The PDK used here is IHP SG13G2 with a modified .lib file: the timing, capacitance and power values were changed, while the .lef, .gds and wire RC files are unchanged. All results below are for the modified .lib, and differ from what the original PDK gives.

### config.mk
export PLATFORM = ihp-sg13g2
export DESIGN_NAME = seven_segment_decoder_flat
export DESIGN_NICKNAME = d
export VERILOG_FILES = /design/src/rtl/seven_segment_decoder_if.sv /design/src/rtl/seven_segment_decoder.sv /design/src/flat_wrapper.sv
export SDC_FILE = /design/constraint.sdc
export NUM_CORES = 1
export LEC_CHECK = 0
export BUFFER_PORTS_ARGS = -buffer_cell sg13g2_buf_2
export CORE_AREA = 18 18 81 84
export CTS_BUF_LIST = sg13g2_buf_2
export DETAILED_ROUTE_END_ITERATION = 8
export DIE_AREA = 0 0 99 102
export LIB_FILES = /design/modified/sg13g2_stdcell_typ_1p20V_25C.lib
export PLACE_DENSITY_LB_ADDON = 0.25
export SLEW_MARGIN = 10
export SYNTH_ARGS = -nofsm -noshare
export SYNTH_HDL_FRONTEND = slang
export SYNTH_SLANG_ARGS = --single-unit
### constraint.sdc
create_clock -name clk -period 1.25 [get_ports clk]
set_clock_uncertainty 0.2 [all_clocks]
set_input_delay 0.125 -clock clk [delete_from_list [all_inputs] [get_ports clk]]
set_output_delay 0.125 -clock clk [all_outputs]
set_load 0.02 [all_outputs]
### src/rtl/seven_segment_decoder_if.sv
// Digit-to-display bus between the digit/counter logic and the segment decoder.
//   binary_input   : 4-bit BCD digit (valid codes 0-9)
//   blank          : forces all segments off when 1
//   segment_output : 7-bit segment drive, bit order {g,f,e,d,c,b,a}
//   invalid        : flag for a non-BCD code (10-15) sampled while not blanked
// master = digit source, slave = decoder.
interface seven_segment_decoder_if;
  localparam int unsigned DIG_W = 4;
  localparam int unsigned SEG_W = 7;

  logic [DIG_W-1:0] binary_input;
  logic             blank;
  logic [SEG_W-1:0] segment_output;
  logic             invalid;

  modport master (
    output binary_input,
    output blank,
    input  segment_output,
    input  invalid
  );

  modport slave (
    input  binary_input,
    input  blank,
    output segment_output,
    output invalid
  );
endinterface

### src/rtl/seven_segment_decoder.sv
// Registered BCD-to-seven-segment decoder for one display digit.
// Ports:
//   clk   : system clock, rising edge
//   rst_n : asynchronous active-low reset (outputs all-off, invalid = 0)
//   bus   : seven_segment_decoder_if.slave (binary_input, blank in;
//           segment_output, invalid out). Outputs are registered, one-cycle latency.
// Parameter:
//   ACTIVE_LOW : 1 inverts all seven segment bits (common-anode); invalid unaffected.
module seven_segment_decoder #(
  parameter bit ACTIVE_LOW = 1'b0
) (
  input  logic                    clk,
  input  logic                    rst_n,
  seven_segment_decoder_if.slave  bus
);
  localparam int unsigned DIG_W = 4;
  localparam int unsigned SEG_W = 7;

  // XOR mask applied to the active-high pattern; also the all-off value.
  localparam logic [SEG_W-1:0] SEG_POL = ACTIVE_LOW ? {SEG_W{1'b1}} : {SEG_W{1'b0}};

  logic [DIG_W-1:0] w_digit;
  logic [SEG_W-1:0] w_pattern;
  logic             w_code_invalid;
  logic [SEG_W-1:0] w_seg_next;
  logic             w_invalid_next;

  logic [SEG_W-1:0] r_segment;
  logic             r_invalid;

  assign w_digit = bus.binary_input;

  // Active-high decode of the digit; non-BCD codes yield a dark pattern.
  always_comb begin
    w_pattern      = '0;
    w_code_invalid = 1'b0;
    case (w_digit)
      4'd0:    w_pattern = 7'h3F;
      4'd1:    w_pattern = 7'h06;
      4'd2:    w_pattern = 7'h5B;
      4'd3:    w_pattern = 7'h4F;
      4'd4:    w_pattern = 7'h66;
      4'd5:    w_pattern = 7'h6D;
      4'd6:    w_pattern = 7'h7D;
      4'd7:    w_pattern = 7'h07;
      4'd8:    w_pattern = 7'h7F;
      4'd9:    w_pattern = 7'h6F;
      default: begin
        w_pattern      = 7'h00;
        w_code_invalid = 1'b1;
      end
    endcase
  end

  // Blank overrides both the pattern and the invalid flag; polarity applied last.
  always_comb begin
    w_seg_next     = (bus.blank ? {SEG_W{1'b0}} : w_pattern) ^ SEG_POL;
    w_invalid_next = ~bus.blank & w_code_invalid;
  end

  // Output registers.
  always_ff @(posedge clk or negedge rst_n) begin
    if (!rst_n) begin
      r_segment <= SEG_POL;
      r_invalid <= 1'b0;
    end else begin
      r_segment <= w_seg_next;
      r_invalid <= w_invalid_next;
    end
  end

  assign bus.segment_output = r_segment;
  assign bus.invalid        = r_invalid;
endmodule

### src/flat_wrapper.sv
// flat-port wrapper written by rule: the top's interface ports become plain ports
module seven_segment_decoder_flat 
#(
  parameter bit ACTIVE_LOW = 1'b0
)
  (clk, rst_n, bus_binary_input, bus_blank, bus_segment_output, bus_invalid);
  seven_segment_decoder_if bus_i ();
  input  logic clk;
  input  logic rst_n;
  input wire logic [$bits(bus_i.binary_input)-1:0] bus_binary_input;
  input wire logic [$bits(bus_i.blank)-1:0] bus_blank;
  output wire logic [$bits(bus_i.segment_output)-1:0] bus_segment_output;
  output wire logic [$bits(bus_i.invalid)-1:0] bus_invalid;
  assign bus_i.binary_input = bus_binary_input;
  assign bus_i.blank = bus_blank;
  assign bus_segment_output = bus_i.segment_output;
  assign bus_invalid = bus_i.invalid;
  seven_segment_decoder #(.ACTIVE_LOW(ACTIVE_LOW)) u_core (.clk(clk), .rst_n(rst_n), .bus(bus_i));
endmodule
### ihp-sg13g2_excerpts/config.mk
# Excerpt of ihp-sg13g2/config.mk
# The design's config.mk overrides what is set with ?=.
export DONT_USE_CELLS += \
sg13g2_lgcp_1 \
sg13g2_sighold \
sg13g2_slgcp_1 \
sg13g2_dfrbp_2
export IO_PLACER_V ?= Metal2
export IO_PLACER_H ?= Metal3
export CORE_MARGIN ?= 17.5
export PLACE_DENSITY ?= 0.65
export MIN_ROUTING_LAYER    ?= Metal2
export MAX_ROUTING_LAYER    ?= Metal5
### ihp-sg13g2_excerpts/tech.lef
# Excerpt of ihp-sg13g2/lef/sg13g2_tech.lef
LAYER Metal1
  TYPE ROUTING ;
  DIRECTION HORIZONTAL ;
  PITCH 0.42 ;
  WIDTH 0.16 ;
END Metal1
LAYER Metal2
  TYPE ROUTING ;
  DIRECTION VERTICAL ;
  PITCH 0.48 ;
  WIDTH 0.20 ;
END Metal2
LAYER Metal3
  TYPE ROUTING ;
  DIRECTION HORIZONTAL ;
  PITCH 0.42 ;
  WIDTH 0.20 ;
END Metal3
LAYER Metal4
  TYPE ROUTING ;
  DIRECTION VERTICAL ;
  PITCH 0.48 ;
  WIDTH 0.20 ;
END Metal4
LAYER Metal5
  TYPE ROUTING ;
  DIRECTION HORIZONTAL ;
  PITCH 0.42 ;
  WIDTH 0.20 ;
END Metal5
# Excerpt of ihp-sg13g2/lef/sg13g2_stdcell.lef
SITE CoreSite
  CLASS CORE ;
  SIZE 0.48 BY 3.78 ;
END CoreSite
### ihp-sg13g2_excerpts/setRC.tcl
# Excerpt of ihp-sg13g2/setRC.tcl
# Resistance in kohm and capacitance in pF, per um of wire. Final timing uses extracted values instead.
set_layer_rc -layer Metal2 -resistance 2.53519E-03 -capacitance 1.69121E-04
set_layer_rc -layer Metal3 -resistance 1.54329E-03 -capacitance 1.82832E-04
set_layer_rc -layer Metal4 -resistance 6.31424E-04 -capacitance 1.66454E-04
set_layer_rc -layer Metal5 -resistance 6.84051E-04 -capacitance 8.57431E-05
set_wire_rc -signal -resistance 2.07259E-03 -capacitance 1.73072E-04
set_wire_rc -clock -resistance 2.48603E-03 -capacitance 1.44812E-04
### ihp-sg13g2_excerpts/modified/cells.lib
/* Modified .lib (not the original IHP SG13G2 values) */
/* Excerpt of the modified library that the flow read. Cells: for some kinds of gate, the type with
   the most instances after synthesis of the first run. Some cells of the worst setup path after
   synthesis of the first run are included. Some of that path's arcs have their delay table, with
   only the index points near the path's slews and loads. Of an arc's conditions, only those that
   set its delay on the path are kept. The other tables are samples, cut to their first index
   points. Other cells, attributes and tables are omitted. */
/* /design/modified/sg13g2_stdcell_typ_1p20V_25C.lib (modified) */
library (sg13g2_stdcell_typ_1p20V_25C) {
  delay_model : table_lookup;
  capacitive_load_unit (1,pf);
  leakage_power_unit : "1pW";
  time_unit : "1ns";
  voltage_unit : "1V";
  nom_voltage : 1.2;
  power_lut_template (POWER_7x7ds1) {
    variable_1 : input_transition_time;
    variable_2 : total_output_net_capacitance;
  }
  lu_table_template (TIMING_DELAY_7x7ds1) {
    variable_1 : input_net_transition;
    variable_2 : total_output_net_capacitance;
  }
  power_lut_template (passive_POWER_7x1ds1) {
    variable_1 : input_transition_time;
  }
  cell (sg13g2_a21oi_1) {
    area : 9.072;
    cell_leakage_power : 162.557;
    pin (Y) {
      direction : "output";
      function : "!((A1*A2)+B1)";
      max_capacitance : 0.3;
      timing () {
        related_pin : "A2";
        timing_sense : negative_unate;
        timing_type : combinational;
        cell_rise (TIMING_DELAY_7x7ds1) {
          index_1 ("0.0186, 0.0966");
          index_2 ("0.001, 0.0234, 0.039");
          values ( \
            "0.0609895, 0.206961, 0.307246", \
            "0.0922682, 0.243797, 0.344239" \
          );
        }
      }
      internal_power () {
        related_pin : "B1";
        rise_power (POWER_7x7ds1) {
          index_1 ("0.0186, 0.0966, 0.174");
          index_2 ("0.001, 0.0234");
          values ( \
            "0.00216068, 0.00259179", \
            "0.00210341, 0.00235201", \
            "0.00225179, 0.00227825" \
          );
        }
      }
    }
    pin (A1) {
      direction : "input";
      capacitance : 0.00274267;
    }
    pin (A2) {
      direction : "input";
      capacitance : 0.00277504;
    }
    pin (B1) {
      direction : "input";
      capacitance : 0.00261924;
    }
  }
  cell (sg13g2_and2_1) {
    area : 9.072;
    cell_leakage_power : 129.353;
    pin (X) {
      direction : "output";
      function : "(A*B)";
      max_capacitance : 0.3;
      timing () {
        related_pin : "A";
        timing_sense : positive_unate;
        timing_type : combinational;
        cell_rise (TIMING_DELAY_7x7ds1) {
          index_1 ("0.0186, 0.0966");
          index_2 ("0.001, 0.0234");
          values ( \
            "0.0662975, 0.135082", \
            "0.0984872, 0.168245" \
          );
        }
      }
    }
    pin (A) {
      direction : "input";
      capacitance : 0.00244086;
    }
    pin (B) {
      direction : "input";
      capacitance : 0.00243468;
    }
  }
  cell (sg13g2_buf_16) {
    area : 45.36;
    pin (X) {
      direction : "output";
      function : "A";
      max_capacitance : 4.8;
      timing () {
        related_pin : "A";
        timing_sense : positive_unate;
        timing_type : combinational;
        cell_fall (TIMING_DELAY_7x7ds1) {
          index_1 ("0.0186, 0.0966, 0.174");
          index_2 ("0.001, 0.3744");
          values ( \
            "0.105415, 0.216365", \
            "0.167262, 0.280373", \
            "0.208326, 0.324847" \
          );
        }
      }
    }
    pin (A) {
      direction : "input";
      capacitance : 0.0160269;
    }
  }
  cell (sg13g2_buf_2) {
    area : 9.072;
    cell_leakage_power : 328.596;
    pin (X) {
      direction : "output";
      function : "A";
      max_capacitance : 0.6;
    }
    pin (A) {
      direction : "input";
      capacitance : 0.0024621;
    }
  }
  cell (sg13g2_dfrbpq_1) {
    area : 48.9888;
    cell_leakage_power : 755.564;
    pin (Q) {
      direction : "output";
      function : "IQ";
      max_capacitance : 0.3;
      timing () {
        related_pin : "CLK";
        timing_sense : non_unate;
        timing_type : rising_edge;
        cell_rise (TIMING_DELAY_7x7ds1) {
          index_1 ("0.0186, 0.0966");
          index_2 ("0.001, 0.0234, 0.039");
          values ( \
            "0.206332, 0.292454, 0.349631", \
            "0.255926, 0.342807, 0.400137" \
          );
        }
      }
    }
    pin (CLK) {
      direction : "input";
      capacitance : 0.00252041;
      internal_power () {
        rise_power (passive_POWER_7x1ds1) {
          index_1 ("0.0186, 0.0966, 0.174");
          values ( \
            "0.00673855, 0.0065029, 0.00651901" \
          );
        }
      }
    }
    pin (D) {
      direction : "input";
      capacitance : 0.00129185;
    }
    pin (RESET_B) {
      direction : "input";
      capacitance : 0.00462886;
    }
    ff (IQ,IQN) {
      clear : "RESET_B'";
      clocked_on : "CLK";
      next_state : "D";
    }
  }
  cell (sg13g2_inv_1) {
    area : 5.4432;
    cell_leakage_power : 108.366;
    pin (Y) {
      direction : "output";
      function : "!(A)";
      max_capacitance : 0.3;
      timing () {
        related_pin : "A";
        timing_sense : negative_unate;
        timing_type : combinational;
        cell_rise (TIMING_DELAY_7x7ds1) {
          index_1 ("0.0186, 0.0966, 0.174");
          index_2 ("0.001, 0.0234, 0.039");
          values ( \
            "0.0306414, 0.126496, 0.190924", \
            "0.0593518, 0.189795, 0.25679", \
            "0.0736944, 0.239935, 0.314743" \
          );
        }
      }
    }
    pin (A) {
      direction : "input";
      capacitance : 0.00283878;
    }
  }
  cell (sg13g2_nand2b_1) {
    area : 9.072;
    cell_leakage_power : 249.519;
    pin (Y) {
      direction : "output";
      function : "!(!A_N*B)";
      max_capacitance : 0.3;
      timing () {
        related_pin : "A_N";
        timing_sense : positive_unate;
        timing_type : combinational;
        cell_rise (TIMING_DELAY_7x7ds1) {
          index_1 ("0.0186, 0.0966");
          index_2 ("0.001, 0.0234, 0.039");
          values ( \
            "0.0546944, 0.123441, 0.169138", \
            "0.0897132, 0.159059, 0.204953" \
          );
        }
      }
    }
    pin (A_N) {
      direction : "input";
      capacitance : 0.00228702;
    }
    pin (B) {
      direction : "input";
      capacitance : 0.00308588;
    }
  }
  cell (sg13g2_nor2b_1) {
    area : 9.072;
    cell_leakage_power : 179.756;
    pin (Y) {
      direction : "output";
      function : "!(A+!B_N)";
      max_capacitance : 0.3;
      timing () {
        related_pin : "B_N";
        timing_sense : positive_unate;
        timing_type : combinational;
        cell_rise (TIMING_DELAY_7x7ds1) {
          index_1 ("0.0186, 0.0966");
          index_2 ("0.001, 0.0234, 0.039");
          values ( \
            "0.107117, 0.302767, 0.436561", \
            "0.157089, 0.353108, 0.487313" \
          );
        }
      }
    }
    pin (A) {
      direction : "input";
      capacitance : 0.00342047;
    }
    pin (B_N) {
      direction : "input";
      capacitance : 0.00265114;
    }
  }
  cell (sg13g2_o21ai_1) {
    area : 9.072;
    cell_leakage_power : 212.755;
    pin (Y) {
      direction : "output";
      function : "!((A1+A2)*B1)";
      max_capacitance : 0.3;
      timing () {
        related_pin : "A1";
        timing_sense : negative_unate;
        timing_type : combinational;
        cell_rise (TIMING_DELAY_7x7ds1) {
          index_1 ("0.0186, 0.0966");
          index_2 ("0.001, 0.0234");
          values ( \
            "0.070852, 0.237045", \
            "0.101069, 0.271394" \
          );
        }
      }
      internal_power () {
        related_pin : "B1";
        rise_power (POWER_7x7ds1) {
          index_1 ("0.0186, 0.0966, 0.174");
          index_2 ("0.001, 0.0234");
          values ( \
            "0.000949377, 0.00123727", \
            "0.000863401, 0.00110496", \
            "0.000946523, 0.00102387" \
          );
        }
      }
    }
    pin (A1) {
      direction : "input";
      capacitance : 0.003911;
    }
    pin (A2) {
      direction : "input";
      capacitance : 0.0038751;
    }
    pin (B1) {
      direction : "input";
      capacitance : 0.00372317;
    }
  }
  cell (sg13g2_or2_2) {
    area : 10.8864;
    cell_leakage_power : 348.006;
    pin (X) {
      direction : "output";
      function : "(A+B)";
      max_capacitance : 0.6;
      timing () {
        related_pin : "A";
        timing_sense : positive_unate;
        timing_type : combinational;
        cell_rise (TIMING_DELAY_7x7ds1) {
          index_1 ("0.0186, 0.0966");
          index_2 ("0.001, 0.0468");
          values ( \
            "0.0805587, 0.167206", \
            "0.130828, 0.218405" \
          );
        }
      }
    }
    pin (A) {
      direction : "input";
      capacitance : 0.00302099;
    }
    pin (B) {
      direction : "input";
      capacitance : 0.00280886;
    }
  }
  cell (sg13g2_xnor2_1) {
    area : 14.5152;
    cell_leakage_power : 278.517;
    pin (Y) {
      direction : "output";
      function : "!(A^B)";
      max_capacitance : 0.3;
      timing () {
        related_pin : "A";
        timing_sense : positive_unate;
        timing_type : combinational;
        when : "B";
        cell_fall (TIMING_DELAY_7x7ds1) {
          index_1 ("0.0186, 0.0966");
          index_2 ("0.001, 0.0234");
          values ( \
            "0.122452, 0.288874", \
            "0.183582, 0.350354" \
          );
        }
      }
    }
    pin (A) {
      direction : "input";
      capacitance : 0.00624019;
    }
    pin (B) {
      direction : "input";
      capacitance : 0.00564802;
    }
  }
}
(results with the modified .lib)
## Cells and area after synthesis of the first run, for the excerpt's cell types

Instances and area:

| cell | count | total area (sq um) |
|---|---|---|
| dfrbpq_1 | 8 | 391.9 |
| a21oi_1 | 8 | 72.6 |
| o21ai_1 | 4 | 36.3 |
| inv_1 | 3 | 16.3 |
| buf_2 | 2 | 18.1 |
| nor2b_1 | 2 | 18.1 |
| buf_16 | 1 | 45.4 |
| xnor2_1 | 1 | 14.5 |
| or2_2 | 1 | 10.9 |
| and2_1 | 1 | 9.1 |
| nand2b_1 | 1 | 9.1 |
| other types (7) | 8 | 78.0 |
| all cells | 40 | 720.3 |

## Worst setup path after synthesis of the first run, arc by arc

Ideal clock, no wire load.

| start of the path | value |
|---|---|
| path kind | in2reg |
| arrival at the input port | 0.1250 ns |

Arcs:

| cell | pins | transitions | slew at the input (ns) | load (pF) | cell delay (ns) |
|---|---|---|---|---|---|
| buf_16 | A -> X | fall -> fall | 0.0000 | 0.0288 | 0.0989 |
| xnor2_1 | A -> Y | fall -> fall | 0.0347 | 0.0054 | 0.1675 |
| a21oi_1 | A2 -> Y | fall -> rise | 0.0915 | 0.0027 | 0.1016 |
| nor2b_1 | B_N -> Y | rise -> rise | 0.0617 | 0.0013 | 0.1372 |

| end of the path | value |
|---|---|
| data arrival time | 0.6302 ns |
| required time | 0.8822 ns |
| setup slack | 0.2520 ns |

(results with the modified .lib)
==> results.md, run 1 <==
- Top Ports: 15
- Seq/Total Area, Yosys: 0.544
- GPL Wtd Cong: 0.451
- Area of the multi-input gates: 249 µm²
- Final instance area: 896 µm²
- Die Span Y: 102 µm
- Final setup vio count: 0
- Tap Cells: 0
- Setup bufs post-CTS: 0
- Critical path origin: bus_binary_input[0]
- Synth cell types: 18
- Crit. End Element: register
- Hold Path End: u_core.bus.segment_output[4]
- Cell area power density: 420 nW/µm²
- CTS Sinks: 8
- Worst Slack Setup Final: 0.0183 ns
- FF/Latch Area: 392 µm²
- Crit path kind: in2reg
- Final WL: 1340 µm
- Top cell type's share of synthesized area: 0.544
- Placed instance area: 806 µm²
- Number of synthesis warnings: 1
- Post-route total power: 0.376 mW
- CP arrival: 1.15 ns
- Row Count: 17
- Final ANT Viol Nets: 0
- Vias in the first global route: 335
- Failing checks: negative hold slack
- Mapped Area: 720 µm²
- Status: finished, violations left
- Max cap viols: 0
- Top cells by count, synth: a21oi_1 (8), dfrbpq_1 (8), o21ai_1 (4), inv_1 (3)
- Final core utilization: 0.224
- Startpoint type of the worst setup path: primary input
- Top cells by area, synth: dfrbpq_1 (54%), a21oi_1 (10%), buf_16 (6.3%)
- First-pass GRT wire length: 2060 µm
- Slew margin rel.: 0.929
- GR Util Metal2: 0.0503
- GRT Total Usage: 0.0198
- TritonRoute pass-1 iters: 3
- Worst Tran Pin Value: 0.178 ns
- IO buf count: 14
- Syn Inst Count: 40
- Pin count of the biggest net entering global routing: 9
- Slew Viols, Final: 0
- Post-synthesis mux area share: 0
- Most crowded layer after global routing: Metal2
- Post-synthesis simple-gate area fraction: 0.121
- Layout Nets: 70
- WHS: -0.0510 ns
- Clock Path Buffers: 2
- Minimum clock period: 1.23 ns
- Via density per instance: 5.51
- Compound-Gate Fraction of Synth Area: 0.204
- Diodes inserted: 0
- Share of layout cells above drive strength 1: 0.295
- Htree depth: 1
- Hold Path Depth: 3
- DRC Markers: 0
- CTS buffer count: 3
- Synthesized Nets: 47
- Synth Area per Inst: 18.0 µm²
- Area Growth Syn to Fin: 24.4%
- Largest family of logic cells by synthesized area: compound AO/OA/AOI/OAI gates
- Final hold vios: 4
- WP data required: 1.17 ns
- Clock Tree Root: buf_2
- Maximum vdd drop: 0.000485 V
- HP Start: bus_blank
- Max-fanout violation count: 0
- Starting Density: 0.180
- Fill cells: 301
- Total congestion overflow: 0
- Clock transition at path regs: 0.07 ns
- LEAKAGE: 202 nW
- Flops & latches, synth: 8
- DP HPWL: 1040 µm
- Max FO, Critical Path: 7
- XOR/XNOR share of the synthesized area: 0.0202
- CTS tree: done
- Top FF cell, synth: dfrbpq_1
- DR vias: 336
- Metal3 usage: 0.0308
- Initial antenna violation count: 0
- Period utilisation layout: 0.985
- Core Box Area: 4010 µm²
- Metal4 usage: 0
- DR WL/cell: 21.9 µm
- Highest clock rate: 0.812 GHz
- Synth area leader: dfrbpq_1
- Hold crit path type: in2reg
- DIE WIDTH: 99 µm
- Die ar.: 10100 µm²
- Post-place setup slack: 0.0924 ns
- Initial drt markers: 18
-- cell type report --
cell class / instances / share of cell area
multi-input combinational: 26 / 0.277
clock buffer: 3 / 0.0304
timing repair buffer: 21 / 0.237
inverter: 3 / 0.0182
sequential: 8 / 0.437
-- metrics by stage --
stage	setup TNS (ns)	cells
finish	0	61
global route	-0.0292	61
CTS	0	60
detailed placement	0	54
global placement	0	54
floorplan	0	40
-- per-layer routing --
layer	up-vias	routed length [µm]
Metal1	185	-
Metal2	149	655
Metal3	2	675
Metal4	0	5
Metal5	-	0
-- timing repair --
item                                    4_1_cts  5_1_grt
resized for setup                             0        1
hold buffers                                  3        1
endpoints found under the hold margin         7        4
endpoints found under the setup margin        0        1
-- state kept, by name (all words and copies together), names as in the netlist --
register,cells
u_core.bus.segment_output,7
u_core.bus.invalid,1
-- placed cells by master, fill, tap and decap left out, types with 2 or more instances in the layout --
master / netlist / routed
o21ai_1: 4 / 4
dlygate4sd3_1: 0 / 3
nor2b_1: 2 / 2
dfrbpq_1: 8 / 8
inv_1: 3 / 3
buf_2: 2 / 17
nor2_1: 2 / 2
a21oi_1: 8 / 8
buf_1: 0 / 3
-- kinds of logic after synthesis --
| family | after synthesis |
|---|---|
| simple gates | 10 |
| xor+xnor | 1 |
| compound gates | 15 |
| flops | 8 |
| buf+inv | 6 |
-- critical path: stages --
cell and delay (ns):
buf_2 0.15, dlygate4sd3_1 0.69, a21oi_1 0.08, and2_1 0.10
-- power by group --
group	internal, mW	switching (mW)	total, mW
Sequential	0.220	0.00192	0.222
Combinational	0.0271	0.0390	0.0661
Clock	0.0408	0.0471	0.0881
Total	0.288	0.0880	0.376
-- how the worst max path moves through the flow --
stage | end | slack, ns
floorplan | u_core.bus.segment_output[3] | 0.25
global placement | u_core.bus.segment_output[3] | 0.11
detailed placement | u_core.bus.segment_output[3] | 0.09
CTS | u_core.bus.segment_output[4] | 0.009
global route | u_core.bus.segment_output[1] | -0.03
finish | u_core.bus.segment_output[4] | 0.02
Power figures use the tool's default switching activity.
==> run 2, diff against run 1 <==
Settings changed: ABC_AREA set to 1.
(results with the modified .lib)
==> run 2 against run 1 <==
Critical path type unchanged. Core utilization is 1.7 points lower. Critical endpoint unchanged. The flow still finishes with violations (negative hold slack). Clock power is 0.9% lower. Total power is 3.7% lower. Sequential power hardly changed. Final area is 7.5% lower. Worst setup slack better by 0.056 ns. First-iteration DRC count is 28% higher. Global-route usage is 0.052 points lower.
==> results.md, run 2 <==
- Die Span Y: 102 µm (unchanged)
- IO buf count: 14 (unchanged)
- Top Ports: 15 (unchanged)
- Wl on Metal2: 574 µm (was 655 µm)
- Worst Tran Pin Value: 0.171 ns (was 0.178 ns)
- Highest clock rate: 0.851 GHz (was 0.812 GHz)
- CP Buf/Inv Count: 3 (was 2)
- Final setup vio count: 0 (unchanged)
- Period utilisation layout: 0.940 (was 0.985)
- Max cap viols: 0 (unchanged)
- DR WL/cell: 20.8 µm (was 21.9 µm)
- Startpoint type of the worst setup path: primary input (unchanged)
- GPL Wtd Cong: 0.458 (was 0.451)
- Minimum clock period: 1.18 ns (was 1.23 ns)
- Max FO, Critical Path: 4 (was 7)
- Non-filler cells, final: 60 (was 61)
- Initial antenna violation count: 0 (unchanged)
- Core Box Area: 4010 µm² (unchanged)
- Placed cell count: 56 (was 54)
- Clock Path Buffers: 2 (unchanged)
- Clock transition at path regs: 0.07 ns (about the same)
- Setup TNS Final: 0 ns (unchanged)
- Total congestion overflow: 0 (unchanged)
- TritonRoute pass-1 iters: 3 (unchanged)
- CTS Sinks: 8 (unchanged)
- Via density per instance: 5.17 (was 5.51)
- Setup bufs post-CTS: 0 (unchanged)
- Row Count: 17 (unchanged)
- Final WL: 1250 µm (was 1340 µm)
- CP peak stage delay: 0.62 ns (was 0.69 ns)
- Max-fanout violation count: 0 (unchanged)
- Synth cell types: 12 (was 18)
- Placed instance area: 786 µm² (was 806 µm²)
- Final instance area: 829 µm² (was 896 µm²)
- Synthesized Nets: 49 (was 47)
- Htree depth: 1 (unchanged)
- Slew margin rel.: 0.932 (was 0.929)
- Post-route total power: 0.362 mW (was 0.376 mW)
- CP arrival: 1.07 ns (was 1.15 ns)
- Final ANT Viol Nets: 0 (unchanged)
- WL Metal4: 0 µm (was 5 µm)
- Layout Nets: 69 (was 70)
- Diodes inserted: 0 (unchanged)
- LEAKAGE: 206 nW (was 202 nW)
- Slew Viols, Final: 0 (unchanged)
- Number of synthesis warnings: 1 (unchanged)
- Tap Cells: 0 (unchanged)
- Status: finished, violations left (unchanged)
- Top cells by area, synth: dfrbpq_1 (60%), nand2_1 (14%), a21oi_1 (9.6%) (was dfrbpq_1 (54%), a21oi_1 (10%), buf_16 (6.3%))
- Flops & latches, synth: 8 (unchanged)
- DRC Markers: 0 (unchanged)
- Top cell type's share of synthesized area: 0.595 (was 0.544)
- Syn Inst Count: 42 (was 40)
- Commonest non-fill, non-tap cell in the layout: buf_2 (unchanged)
- Synth Area per Inst: 15.7 µm² (was 18.0 µm²)
- Starting Density: 0.164 (was 0.180)
- First-pass GRT wire length: 2020 µm (was 2060 µm)
- Most common cell in the synthesized netlist: nand2_1
- CP Cell Sequence: buf_2 -> inv_1 -> dlygate4sd3_1 -> nand2_1 -> a21oi_1 (was buf_2 -> dlygate4sd3_1 -> a21oi_1 -> and2_1)
- DIE WIDTH: 99 µm (unchanged)
- Failing checks: negative hold slack (unchanged)
- Synth area leader: dfrbpq_1 (unchanged)
- Top delay family on crit path: buffers and inverters (unchanged)
- Crit path kind: in2reg (unchanged)
- CTS tree: done (unchanged)
- CTS buffer count: 3 (unchanged)
- Top FF cell, synth: dfrbpq_1 (unchanged)
- Top cells by count, synth: nand2_1 (13), dfrbpq_1 (8), a21oi_1 (7), inv_1 (5), nand3_1 (2) (was a21oi_1 (8), dfrbpq_1 (8), o21ai_1 (4), inv_1 (3))
- Post-place setup slack: 0.152 ns (was 0.0924 ns)
- Worst Slack Setup Final: 0.0747 ns (was 0.0183 ns)
- Seq/Total Area, Yosys: 0.595 (was 0.544)
- Unrepaired setup endpoints after global routing: no
- Area Growth Syn to Fin: 25.9% (was 24.4%)
- CTS resizes: 0 (unchanged)
- Final hold vios: 5 (was 4)
- GRT Total Usage: 0.0193 (was 0.0198)
- Initial drt markers: 23 (was 18)
- Critical-path top delay cell: dlygate4sd3_1 (unchanged)
- Pin count of the biggest net entering global routing: 9 (unchanged)
- Mapped Area: 659 µm² (was 720 µm²)
- Maximum vdd drop: 0.000287 V (was 0.000485 V)
- Max reg flops: 7 (unchanged)
- Detail Route Metal3 WL: 674 µm (was 675 µm)
- Cell area power density: 437 nW/µm² (was 420 nW/µm²)
- Share of layout cells above drive strength 1: 0.333 (was 0.295)
- Most frequent cells in the layout: buf_2 (17), nand2_1 (13), dfrbpq_1 (8) (was buf_2 (17), a21oi_1 (8), dfrbpq_1 (8))
- DR vias: 310 (was 336)
- WHS: -0.115 ns (was -0.0510 ns)
- # hold bufs at CTS: 1 (was 3)
- WP data required: 1.15 ns (was 1.17 ns)
- Vias in the first global route: 345 (was 335)
- Die ar.: 10100 µm² (unchanged)
- Hold crit path type: in2reg (unchanged)
- Crit. End Element: register (unchanged)
- Clock Tree Root: buf_2 (unchanged)
-- run 2: changes by cell type after synthesis, sizes merged, moves of 2 or more --
cell,change
buf,-3
inv,+3
nand2,+13
nor2b,-2
o21ai,-3
or2,-2
-- run 2: cell type report --
| class | instances | area [µm²] |
|---|---|---|
| clock buffer | 3 | 27.2 |
| fill | 297 | 3180 |
| inverter | 6 | 34.5 |
| multi-input combinational | 28 | 232 |
| sequential | 8 | 392 |
| timing repair buffer | 15 | 143 |
-- run 2: metal layers --
layer,vias to the layer above,track usage
Metal4,0,0
Metal2,133,0.0451
Metal1,175,-
Metal3,2,0.0331
Metal5,-,0
-- run 2: kinds of logic (layout without fill, tap and decap cells) --
group | count (synthesis) | in the layout | synth area share
DFF | 8 | 8 | 0.595
buffers and inverters | 6 | 24 | 0.0523
AOI/OAI and AO/OA | 8 | 8 | 0.110
and+or+nand+nor | 20 | 20 | 0.242
-- run 2: per-stage QoR --
step                      hold slack, ns   util
after global placement             0.177  0.196
after floorplan                 -0.00915      -
after detailed placement           0.165  0.196
after global routing              -0.111  0.207
final                             -0.115  0.207
after CTS                         -0.120  0.207
-- run 2: path summary, 6_finish.rpt --
path / from / cells after the start / end / slack [ns]
worst max-delay path: bus_binary_input[0] / 5 / u_core.bus.segment_output[4] / 0.07
worst min-delay path: bus_blank / 2 / u_core.bus.segment_output[5] / -0.12
max in group asynchronous: rst_n / 1 / u_core.bus.segment_output[4] / 0.78
min in group asynchronous: rst_n / 1 / u_core.bus.segment_output[2] / 0.04
-- run 2: power breakdown --
group          total, mW  switching (mW)  internal (mW)
clock             0.0873          0.0463         0.0408
sequential         0.221         0.00175          0.219
combinational     0.0540          0.0359         0.0181
